[config.mk]
export PLATFORM = ihp-sg13g2
export DESIGN_NAME = regfile_write_arbiter
export DESIGN_NICKNAME = d
export VERILOG_FILES = /design/src/rtl/regfile_write_arbiter.sv
export SDC_FILE = /design/constraint.sdc
export NUM_CORES = 1
export LEC_CHECK = 0
export BUFFER_PORTS_ARGS = -buffer_cell sg13g2_buf_4
export CORE_UTILIZATION = 35
export CTS_CLUSTER_SIZE = 4
export DETAILED_ROUTE_END_ITERATION = 7
export GPL_ROUTABILITY_DRIVEN = 1
export GPL_TIMING_DRIVEN = 0
export PLACE_DENSITY = 0.7
export SETUP_SLACK_MARGIN = 0.05
export SLEW_MARGIN = 40
export SYNTH_ARGS = -nofsm -noshare
export SYNTH_HDL_FRONTEND = slang
export SYNTH_SLANG_ARGS = --single-unit
[constraint.sdc]
create_clock -name clk -period 1.32 [get_ports clk]
set_input_delay 0.198 -clock clk [delete_from_list [all_inputs] [get_ports clk]]
set_output_delay 0.198 -clock clk [all_outputs]
set_load 0.02 [all_outputs]
[src/rtl/regfile_write_arbiter.sv]
// ---------------------------------------------------------------------------
// regfile_write_arbiter
//
// Arbitrates two register-file write requesters (A: ALU writeback,
// B: load writeback) onto a single register-file write port.
//
// Arbitration
//   - A lone valid requester is always granted.
//   - When both are valid, the requester that did NOT win most recently is
//     granted (two-way round robin), so contention alternates A,B,A,B...
//   - Ready is combinational from the valids and last_grant, and is held
//     low while rst_n is low.
//
// Output stage
//   - A single register stage sits between acceptance and the register file.
//     An accepted legal write produces write_enable one cycle later, together
//     with its address and data.
//   - An accepted write to an unimplemented register (addr >= NUM_REGS) is
//     consumed but dropped: bad_addr pulses instead of write_enable, and a
//     saturating 8-bit drop counter is incremented.
//   - write_address/data_in hold their previous values whenever no legal write
//     is being presented.
//
// Ports
//   clk            in   sole clock, rising edge
//   rst_n          in   asynchronous active-low reset
//   a_valid/addr/data in  requester A write request
//   a_ready        out  requester A accepted this cycle
//   b_valid/addr/data in  requester B write request
//   b_ready        out  requester B accepted this cycle
//   write_enable   out  register file write strobe
//   write_address  out  register file write address
//   data_in        out  register file write data
//   bad_addr       out  one-cycle pulse for an accepted illegal address
//   last_grant     out  0 = A granted most recently, 1 = B
//   drop_count     out  saturating count of dropped illegal writes
// ---------------------------------------------------------------------------
module regfile_write_arbiter #(
    parameter int NUM_REGS = 24,
    parameter int ADDR_W   = 5,
    parameter int DATA_W   = 32
) (
    input  logic              clk,
    input  logic              rst_n,
    input  logic              a_valid,
    input  logic [ADDR_W-1:0] a_addr,
    input  logic [DATA_W-1:0] a_data,
    output logic              a_ready,
    input  logic              b_valid,
    input  logic [ADDR_W-1:0] b_addr,
    input  logic [DATA_W-1:0] b_data,
    output logic              b_ready,
    output logic              write_enable,
    output logic [ADDR_W-1:0] write_address,
    output logic [DATA_W-1:0] data_in,
    output logic              bad_addr,
    output logic              last_grant,
    output logic [7:0]        drop_count
);

    localparam int unsigned NUM_REGS_U = NUM_REGS;
    localparam logic [7:0]  DROP_MAX   = 8'hFF;

    // Registered state
    logic              write_enable_r;
    logic [ADDR_W-1:0] write_address_r;
    logic [DATA_W-1:0] data_in_r;
    logic              bad_addr_r;
    logic              last_grant_r;
    logic [7:0]        drop_count_r;

    // Combinational arbitration / next-state
    logic              grant_a_s;
    logic              grant_b_s;
    logic              xfer_s;
    logic [ADDR_W-1:0] sel_addr_s;
    logic [DATA_W-1:0] sel_data_s;
    logic [31:0]       sel_addr_ext_s;
    logic              addr_legal_s;

    logic              write_enable_nxt_s;
    logic [ADDR_W-1:0] write_address_nxt_s;
    logic [DATA_W-1:0] data_in_nxt_s;
    logic              bad_addr_nxt_s;
    logic              last_grant_nxt_s;
    logic [7:0]        drop_count_nxt_s;

    // Round-robin grant: lone requester wins, contention goes to the one not named by last_grant
    always_comb begin
        grant_a_s = 1'b0;
        grant_b_s = 1'b0;
        if (!rst_n) begin
            // Readies are forced low for the whole reset window.
            grant_a_s = 1'b0;
            grant_b_s = 1'b0;
        end else begin
            case ({a_valid, b_valid})
                2'b10: grant_a_s = 1'b1;
                2'b01: grant_b_s = 1'b1;
                2'b11: begin
                    if (last_grant_r) begin
                        grant_a_s = 1'b1;
                    end else begin
                        grant_b_s = 1'b1;
                    end
                end
                default: begin
                    grant_a_s = 1'b0;
                    grant_b_s = 1'b0;
                end
            endcase
        end
    end

    assign a_ready = grant_a_s;
    assign b_ready = grant_b_s;
    assign xfer_s  = grant_a_s | grant_b_s;

    // Select the granted request and classify its address
    always_comb begin
        sel_addr_s     = a_addr;
        sel_data_s     = a_data;
        if (grant_b_s) begin
            sel_addr_s = b_addr;
            sel_data_s = b_data;
        end else begin
            sel_addr_s = a_addr;
            sel_data_s = a_data;
        end
        // Compare in 32 bits so NUM_REGS == 2**ADDR_W cannot overflow.
        sel_addr_ext_s = 32'(sel_addr_s);
        addr_legal_s   = (sel_addr_ext_s < NUM_REGS_U);
    end

    // Next-state for the output stage, grant history and drop counter
    always_comb begin
        write_enable_nxt_s  = 1'b0;
        bad_addr_nxt_s      = 1'b0;
        write_address_nxt_s = write_address_r;
        data_in_nxt_s       = data_in_r;
        last_grant_nxt_s    = last_grant_r;
        drop_count_nxt_s    = drop_count_r;

        if (xfer_s) begin
            last_grant_nxt_s = grant_b_s;
            if (addr_legal_s) begin
                write_enable_nxt_s  = 1'b1;
                write_address_nxt_s = sel_addr_s;
                data_in_nxt_s       = sel_data_s;
            end else begin
                bad_addr_nxt_s = 1'b1;
                if (drop_count_r != DROP_MAX) begin
                    drop_count_nxt_s = drop_count_r + 8'd1;
                end else begin
                    drop_count_nxt_s = drop_count_r;
                end
            end
        end else begin
            last_grant_nxt_s = last_grant_r;
        end
    end

    // State registers; last_grant resets to B so A wins the first contention
    always_ff @(posedge clk or negedge rst_n) begin
        if (!rst_n) begin
            write_enable_r  <= 1'b0;
            write_address_r <= '0;
            data_in_r       <= '0;
            bad_addr_r      <= 1'b0;
            last_grant_r    <= 1'b1;
            drop_count_r    <= 8'd0;
        end else begin
            write_enable_r  <= write_enable_nxt_s;
            write_address_r <= write_address_nxt_s;
            data_in_r       <= data_in_nxt_s;
            bad_addr_r      <= bad_addr_nxt_s;
            last_grant_r    <= last_grant_nxt_s;
            drop_count_r    <= drop_count_nxt_s;
        end
    end

    assign write_enable  = write_enable_r;
    assign write_address = write_address_r;
    assign data_in       = data_in_r;
    assign bad_addr      = bad_addr_r;
    assign last_grant    = last_grant_r;
    assign drop_count    = drop_count_r;

endmodule

==> out/qor.yml, run 1 <==
cp-end-kind: "flop"
io_buffers: 127
tightest_slew_ps: 235
fp-row-count: 29
ir_worst_vdd_mv: 6.08
yosys_warnings: 1
max_freq_mhz: 821
grt_pass1_wl_um: 15100
slew_headroom_pct: 90.6
crit_chain: "nand2b_2 > nand4_1 > a22oi_1 > buf_8 > buf_2 > nand4_1 > xnor2_1"
drc: 0
dieArea_mm2: 0.0217
synth_fp_nets: 259
cp-start-kind: "flop"
rsz0062_at_grt: "true"
setup_violations: 0
p_comb_share_pct: 29.1
num_antenna_cells: 0
period_share_pct: 92.2
rr_worst_depth: 7
io_pins: 128
die-height_um: 147
seq_power_share_pct: 58.1
r2r_slack_ps: 100
outcome: "finished, final reports clean"
synth_cells: 181
crit_arrival_ps: 1330
grt_max_degree: 9
wirelength_um: 9940
post_drt_wl_per_cell_um: 29.5
timing_hold_violations_final: 0
antenna_found_initial: 0
clock_skew_ps: 2.84
path_common_cell: "nand4_1"
p_leak_uw: 0.416
pwr-share-clk_pct: 12.8
vias_per_cell: 5.33
total_power_uw: 4390
critical_path.max_fanout: 8
worst-endpoint-required_ps: 1430
ys_ff_latch: 48
hold_end: "last_grant"
reg2reg_to: "drop_count[3]"
grt_pass1_vias: 2114
gp_congestion: 0.548
power.share.switching_pct: 21.6
drt-initial-drc-count: 91
pre_cts_slack_ps: -827
grt-ovfl-total: 0
cts_made_buffers: 9
whs_ps: 173
fanout_violations: 0
grt_usage_pct: 6.36
power_density_mw_per_mm2: 661
nWellTaps: 0
dp_hpwl_um: 8310
min_period_ps: 1220
ys_types: 22
h-tree-depth: 3
syn_to_final_growth_pct: 50.8
coreArea_mm2: 0.0123
hold_path.class: "input port to flop"
final_nets: 417
worstHoldPathCells: 3
layout_setup_ws_ps: 103
die_w_um: 147
final_core_util_pct: 54.1
avgSynthCellArea_um2: 24.3
floorplan.initialDensity_pct: 35.9
hold_buffers: 0
via_count: 1797
syn-cell-area_mm2: 0.00440
critPathMaxStageDelay_ps: 210
holdCritStartpoint: "a_valid"
clock_latency_ps: 230
dr.pass1.iters: 4
drv_cap: 0
cp_slowest_cell: "dfrbpq_2"
seq_area_frac_synth_pct: 53.4
power.switching_uw: 946
criticalPathCategory: "flop to flop"
drive_above_1_share_pct: 48.7
cts_root_buf: "buf_4"
cts_buffer_depth: 2
final-max-slew-violation-count: 0
drtAntennaViolNets: 0
clk_pin_slew_ps: 50
reg2reg_from: "last_grant"
intPower_uw: 3440
cts_sinks: 48
cts_tree: "built"
[worst max path at each step]
| stage | end | slack (ps) | startpoint | depth (start not counted) |
|---|---|---|---|---|
| 4_1_cts | data_in[21] | 70 | last_grant | 9 |
| 2_1_floorplan | drop_count[3] | 250 | drop_count[2] | 5 |
| 3_5_place_dp | data_in[18] | -830 | rst_n | 12 |
| 5_1_grt | drop_count[3] | 4 | last_grant | 7 |
| 3_3_place_gp | data_in[17] | -190 | rst_n | 7 |
| 6_report | drop_count[3] | 100 | last_grant | 7 |
[critical path: cells and delay by family (launching register included)]
family                    cells  cell delay [ps]
AOI/OAI and AO/OA             1              170
xor gates and xnor gates      1              110
buffers and inverters         2              230
DFF                           1              210
and+or+nand+nor               3              380
[final cells by class]
class	count	area (um2)
Buffer	9	241
Clock buffer	9	131
Fill cell	649	5620
Inverter	2	10.9
Multi-Input combinational cell	122	1810
Sequential cell	48	2350
Timing Repair Buffer	147	2090
[routing by layer]
layer / part of all wire [%] / track usage, % / wire length, um / vias up
Metal1: - / - / - / 1011
Metal2: 54 / 15.6 / 5410 / 778
Metal3: 45 / 10.4 / 4510 / 8
Metal4: 0.28 / 0 / 28 / 0
Metal5: 0 / 0 / 0 / -
[power by group through the flow]
| stage | combinational [uW] | sequential, uW | clock, uW |
|---|---|---|---|
| 2_1_floorplan | 419 | 2730 | 0 |
| 3_3_place_gp | 1240 | 2570 | 0 |
| 3_5_place_dp | 1280 | 2570 | 0 |
| 4_1_cts | 1300 | 2550 | 586 |
| 5_1_grt | 1360 | 2580 | 644 |
| 6_report | 1280 | 2550 | 560 |
[registers in the layout, summed over array words and instances, names as in the netlist]
name           count
last_grant         1
write_address      5
drop_count         8
write_enable       1
data_in           32
bad_addr           1
[synthesized netlist by cell type, drive strengths merged]
cell type	instances	area share [%]
a21oi	2	0.41
a22oi	3	0.74
and2	4	0.82
and3	2	0.58
and4	1	0.37
buf	9	5.5
dfrbpq	48	53
inv	2	0.25
mux2	71	29
nand2	6	1.1
nand2b	6	1.4
nand3	8	1.6
nand4	5	1.2
nor2	1	0.16
nor2b	7	1.4
o21ai	2	0.41
xnor2	4	1.3
[placed cells by master (no fill, tap or decap)]
cell,n
buf_4,147
mux2_1,71
dfrbpq_1,47
buf_1,9
nand3_1,8
nor2b_1,7
nand4_1,5
buf_8,5
and2_1,4
nand2b_1,4
xnor2_1,4
nand2_2,3
a22oi_1,3
buf_16,3
nand2_1,3
inv_1,2
nand2b_2,2
o21ai_1,2
a21oi_1,2
nor2_1,1
and3_1,1
and4_2,1
and3_2,1
buf_2,1
dfrbpq_2,1
[metrics by stage]
stage	cell area [um2]	setup TNS [ps]	instances
after global placement	6250	-5810	308
final	6640	0	337
after detailed placement	6380	-28720	327
after CTS	6620	0	336
after global routing	6640	0	337
after floorplan	4400	0	181
[logic make-up (layout without fill, tap and decap cells)]
| kind of cell | count (synthesis) | after routing | synth area share, % |
|---|---|---|---|
| muxes | 71 | 71 | 29.3 |
| DFF | 48 | 48 | 53.4 |
| and+or+nand+nor | 40 | 40 | 8.70 |
| buffers and inverters | 11 | 167 | 5.73 |
| AOI/OAI and AO/OA | 7 | 7 | 1.56 |
| xor gates and xnor gates | 4 | 4 | 1.32 |
[timing repair]
| item | CTS | global route |
|---|---|---|
| setup buffers | 1 | 1 |
| pin swaps | 1 | 1 |
| endpoints found under the hold margin | 0 | 0 |
| endpoints found under the setup margin | 43 | 30 |
| gates resized for setup | 24 | 3 |
Power figures use the tool's default switching activity.
==> inputs of run 2 (changes only) <==
--- a/config.mk
+++ b/config.mk
@@ -11,7 +11,7 @@
 export DETAILED_ROUTE_END_ITERATION = 7
 export GPL_ROUTABILITY_DRIVEN = 1
 export GPL_TIMING_DRIVEN = 0
-export PLACE_DENSITY = 0.7
+export PLACE_DENSITY = 0.72
 export SETUP_SLACK_MARGIN = 0.05
 export SLEW_MARGIN = 40
 export SYNTH_ARGS = -nofsm -noshare
==> run 2 against run 1 <==
  * Critical path depth increased by 4
  * Cell count increased by 0.89%
  * Non-clock buffer count increased by 3
  * Die area unchanged
  * Sequential cell count unchanged
==> out/qor.yml, run 2 (synthesis gave the netlist of run 1 again) <==
grt-ovfl-total: 0  # unchanged
ir_worst_vdd_mv: 9.10  # was 6.08 mV
outcome: "finished, final reports clean"  # unchanged
cts_buffer_depth: 2  # unchanged
largest_reg_flops: 32  # unchanged
syn_to_final_growth_pct: 53.1  # was 50.8%
coreArea_mm2: 0.0123  # unchanged
gp_congestion: 0.573  # was 0.548
grt_usage_pct: 6.48  # was 6.36%
fin_cells: 340  # was 337
power.switching_uw: 950  # was 946 uW
crit_arrival_ps: 1320  # was 1330 ps
cts_tree: "built"  # unchanged
cts_root_buf: "buf_4"  # unchanged
rsz0062_at_grt: "false"  # was true
grt_pass1_vias: 2051  # was 2,114
slew_headroom_pct: 90.8  # was 90.6%
dieArea_mm2: 0.0217  # unchanged
grtUsagemetal4_pct: 0  # unchanged
tightest_slew_ps: 231  # was 235 ps
min_period_ps: 1210  # was 1220 ps
drtAntennaViolNets: 0  # unchanged
intPower_uw: 3470  # was 3440 uW
seq_power_share_pct: 57.7  # was 58.1%
pwr-share-clk_pct: 12.7  # was 12.8%
post_drt_wl_per_cell_um: 30.2  # was 29.5 um
power.share.switching_pct: 21.5  # was 21.6%
criticalPathCategory: "input port to flop"  # was flop to flop
fp-row-count: 29  # unchanged
layout_setup_ws_ps: 114  # was 103 ps
cp-end-kind: "flop"  # unchanged
grtUsagemetal3_pct: 10.2  # was 10.4%
cp-start-kind: "input port"  # was flop
clock_latency_ps: 230  # about the same
final_cell_mix: "buf_4, mux2_1, dfrbpq_1"  # unchanged
fanout_violations: 0  # unchanged
drt-initial-drc-count: 81  # was 91
metal2_usage_pct: 16.4  # was 15.6%
floorplan.initialDensity_pct: 35.9  # unchanged
num_antenna_cells: 0  # unchanged
critical_path.max_fanout: 8  # unchanged
p_leak_uw: 0.413  # was 0.416 uW
final_common_cell: "buf_4"  # unchanged
drive_above_1_share_pct: 48.8  # was 48.7%
hold_buffers: 0  # unchanged
hold_path.class: "input port to flop"  # unchanged
io_buffers: 127  # unchanged
clk_pin_slew_ps: 50  # about the same
io_pins: 128  # unchanged
vias_per_cell: 5.44  # was 5.33
die-height_um: 147  # unchanged
power_density_mw_per_mm2: 656  # was 661 mW/mm2
p_comb_share_pct: 29.6  # was 29.1%
cts_sinks: 48  # unchanged
pre_cts_slack_ps: -843  # was -827 ps
max_freq_mhz: 829  # was 821 MHz
timing_hold_violations_final: 0  # unchanged
dp_hpwl_um: 8570  # was 8310 um
busiest_layer: "Metal2"  # unchanged
dp.cells: 327  # unchanged
wirelength_um: 10300  # was 9940 um
period_share_pct: 91.4  # was 92.2%
clock_skew_ps: 4.64  # was 2.84 ps
setup_violations: 0  # unchanged
worst-endpoint-required_ps: 1440  # was 1430 ps
drv_cap: 0  # unchanged
antenna_found_initial: 0  # unchanged
die_w_um: 147  # unchanged
drc: 0  # unchanged
nWellTaps: 0  # unchanged
grt_pass1_wl_um: 15300  # was 15,100 um
final-max-slew-violation-count: 0  # unchanged
final_nets: 420  # was 417
via_count: 1851  # was 1,797
cts_made_buffers: 9  # unchanged
dr.pass1.iters: 4  # unchanged
h-tree-depth: 3  # unchanged
grt_max_degree: 9  # unchanged
whs_ps: 159  # was 173 ps
total_power_uw: 4420  # was 4390 uW
## run 2: metrics by stage
| stage | cell area, um2 | setup TNS (ps) | util [%] |
|---|---|---|---|
| final | 6740 | 0 | 55.0 |
| after global routing | 6740 | 0 | 55.0 |
| after CTS | 6620 | 0 | 54.0 |
| after detailed placement | 6380 | -28300 | 52.1 |
| after global placement | 6250 | -6310 | 50.9 |
| after floorplan | 4400 | 0 | - |
## run 2: cell type report
type	instances	area, um2
sequential	48	2350
clock buffer	9	131
multi-input combinational	122	1820
buffer	9	241
timing repair buffer	150	2190
fill	649	5520
inverter	2	10.9
## run 2: path summary, 6_finish.rpt
check,from,endpoint,slack (ps),depth (start not counted)
setup / recovery,rst_n,write_address[0],110,11
hold / removal,a_valid,last_grant,160,3
setup reg to reg,last_grant,data_in[27],130,9
hold reg to reg,drop_count[2],drop_count[2],310,1
max in group asynchronous,rst_n,data_in[15],630,3
min in group asynchronous,rst_n,drop_count[7],240,2
## run 2: per-layer routing
| layer | part of all wire (%) | vias up | wire (um) |
|---|---|---|---|
| Metal1 | - | 1011 | - |
| Metal2 | 55 | 827 | 5670 |
| Metal3 | 44 | 13 | 4520 |
| Metal4 | 0.69 | 0 | 71 |
| Metal5 | 0 | - | 0 |
## run 2: repair_timing
item | CTS | global route
pin swaps | 1 | 3
setup endpoints to repair | 43 | 30
resized for setup | 23 | 13
setup buffers | 2 | 3
## run 2: power groups by stage
stage	clock network (uW)	registers, uW	logic, uW
2_1_floorplan	0	2730	419
3_3_place_gp	0	2570	1240
3_5_place_dp	0	2570	1280
4_1_cts	589	2560	1300
5_1_grt	636	2590	1390
6_report	559	2550	1310
## run 2: critical path, stage by stage
cell,delay [ps]
buf_4,90
buf_8,80
buf_4,110
nand2_1,90
nor2_2,60
buf_4,100
buf_8,90
buf_4,100
buf_4,130
mux2_1,180
mux2_1,120
==> inputs of run 3 (changes only) <==
==> constraint.sdc (replaced) <==
create_clock -name clk -period 1.32 [get_ports clk]
set_input_delay 0.198 -clock clk [delete_from_list [all_inputs] [get_ports clk]]
set_output_delay 0.198 -clock clk [all_outputs]
set_load 0.05 [all_outputs]
==> run 3 against run 2 <==
  * First-iteration DRC count is 9.9% lower
  * Sequential share of layout area is 0.066 points lower
  * Power is 9.0% higher
  * Critical path type is now input port to primary output
==> out/qor.yml, run 3 (synthesis gave the netlist of run 1 again) <==
outcome: "finished, final reports clean"  # unchanged
final_cell_mix: "buf_4, mux2_1, dfrbpq_1"  # unchanged
cts_buffer_depth: 2  # unchanged
cts_root_buf: "buf_4"  # unchanged
cp.depth: 9  # was 11
place_area_mm2: 0.00638  # unchanged
dieArea_mm2: 0.0217  # unchanged
gp_congestion: 0.573  # unchanged
fp-row-count: 29  # unchanged
setup_violations: 0  # unchanged
crit_chain: "buf_4 > buf_8 > buf_4 > nand2_1 > nor2_2 > buf_4 > buf_8 > buf_4 > buf_8"  # was buf_4 > buf_8 > buf_4 > nand2_1 > nor2_2 > buf_4 > buf_8 > buf_4 > buf_4 > mux2_1 > mux2_1
rsz0062_at_grt: "false"  # unchanged
cp_slowest_cell: "buf_4"  # was mux2_1
whs_ps: 159  # about the same
final_common_cell: "buf_4"  # unchanged
critical_path.max_fanout: 8  # unchanged
die_w_um: 147  # unchanged
period_share_pct: 90.5  # was 91.4%
wl_metal2_um: 5700  # was 5670 um
total_power_uw: 4820  # was 4420 uW
drc: 0  # unchanged
floorplan.initialDensity_pct: 35.9  # unchanged
rr_worst_depth: 9  # unchanged
post_drt_wl_per_cell_um: 30.2  # about the same
ir_worst_vdd_mv: 11.4  # was 9.10 mV
crit_arrival_ps: 1000  # was 1320 ps
grt_pass1_wl_um: 15300  # about the same
grt-ovfl-total: 0  # unchanged
cts_made_buffers: 9  # unchanged
critPathMaxStageDelay_ps: 110  # was 180 ps
criticalPathCategory: "input port to primary output"  # was input port to flop
io_buffers: 127  # unchanged
largest_reg_flops: 32  # unchanged
worstHoldPathCells: 3  # unchanged
worst-endpoint-required_ps: 1120  # was 1440 ps
die-height_um: 147  # unchanged
vias_per_cell: 5.41  # was 5.44
min_period_ps: 1190  # was 1210 ps
dp_hpwl_um: 8570  # unchanged
timing_hold_violations_final: 0  # unchanged
cts_sinks: 48  # unchanged
clock_skew_ps: 5.10  # was 4.64 ps
grt_pass1_vias: 2051  # unchanged
final_nets: 420  # unchanged
coreArea_mm2: 0.0123  # unchanged
num_antenna_cells: 0  # unchanged
tightest_slew_ps: 233  # was 231 ps
power_density_mw_per_mm2: 713  # was 656 mW/mm2
path_buf_inv: 7  # unchanged
cp-start-kind: "input port"  # unchanged
drive_above_1_share_pct: 48.5  # was 48.8%
fanout_violations: 0  # unchanged
final_core_util_pct: 55.1  # was 55.0%
drtAntennaViolNets: 0  # unchanged
cts_tree: "built"  # unchanged
wirelength_um: 10300  # about the same
wl_metal3_um: 4510  # was 4520 um
critPathTopFamily: "buffers and inverters"  # unchanged
final-max-slew-violation-count: 0  # unchanged
slew_headroom_pct: 90.7  # was 90.8%
path_common_cell: "buf_4"  # unchanged
hold_path.class: "input port to flop"  # unchanged
clock_latency_ps: 230  # about the same
io_pins: 128  # unchanged
final_area_mm2: 0.00675  # was 0.00674 mm2
drt-initial-drc-count: 73  # was 81
drv_cap: 0  # unchanged
via_count: 1839  # was 1,851
clk_pin_slew_ps: 50  # about the same
dr.pass1.iters: 4  # unchanged
syn_to_final_growth_pct: 53.4  # was 53.1%
h-tree-depth: 3  # unchanged
nWellTaps: 0  # unchanged
max_freq_mhz: 837  # was 829 MHz
grt_max_degree: 9  # unchanged
antenna_found_initial: 0  # unchanged
wl_metal4_um: 66  # was 71 um
p_leak_uw: 0.413  # about the same
grt_usage_pct: 6.49  # was 6.48%
cp-end-kind: "primary output"  # was flop
-- run 3: changes by cell type in the layout (fill, tap and decap cells not counted) --
cell | before | now
buf_4 | 143 | 141
buf_8 | 9 | 11
nand2b_1 | 3 | 4
nand2b_2 | 3 | 2
-- run 3: area by class of cell --
class,instances,area (um2)
Fill cell,647,5510
Sequential cell,48,2350
Timing Repair Buffer,150,2200
Multi-Input combinational cell,122,1810
Buffer,9,241
Clock buffer,9,131
Inverter,2,10.9
-- run 3: timing repair --
item	4_1_cts	5_1_grt
endpoints found under the hold margin	0	0
gates resized for setup	25	12
pin swaps	1	4
setup buffers	3	2
setup endpoints to repair	43	30
hold buffers	0	0
-- run 3: routing by layer --
layer,vias to the layer above,global-route usage [%],part of all wire [%]
Metal4,0,0,0.64
Metal1,1012,-,-
Metal2,816,16.5,55
Metal3,11,10.2,44
Metal5,-,0,0
-- run 3: power by group --
part,switching (uW),internal (uW)
combinational,880,825
sequential,145,2400
clock,310,251
total,1340,3480
-- run 3: per-stage QoR --
stage	instances	setup slack, ps	setup TNS (ps)
finish	340	126	0
global placement	308	-200	-6340
CTS	338	61.6	0
detailed placement	327	-843	-28330
floorplan	181	120	0
global route	340	51.0	0
-- run 3: path summary, 6_finish.rpt --
check / start / end / slack [ps]
max: rst_n / b_ready / 130
min: a_valid / last_grant / 160
max reg2reg: last_grant / data_in[27] / 130
min reg2reg: drop_count[2] / drop_count[2] / 310
max in group asynchronous: rst_n / data_in[15] / 640
min in group asynchronous: rst_n / drop_count[7] / 240
-- run 3: tightest hold or removal path, delay by kind of cell --
kind / cells / cell delay [ps]
AOI/OAI and AO/OA: 1 / 40
and+or+nand+nor: 1 / 50
buffers and inverters: 1 / 70
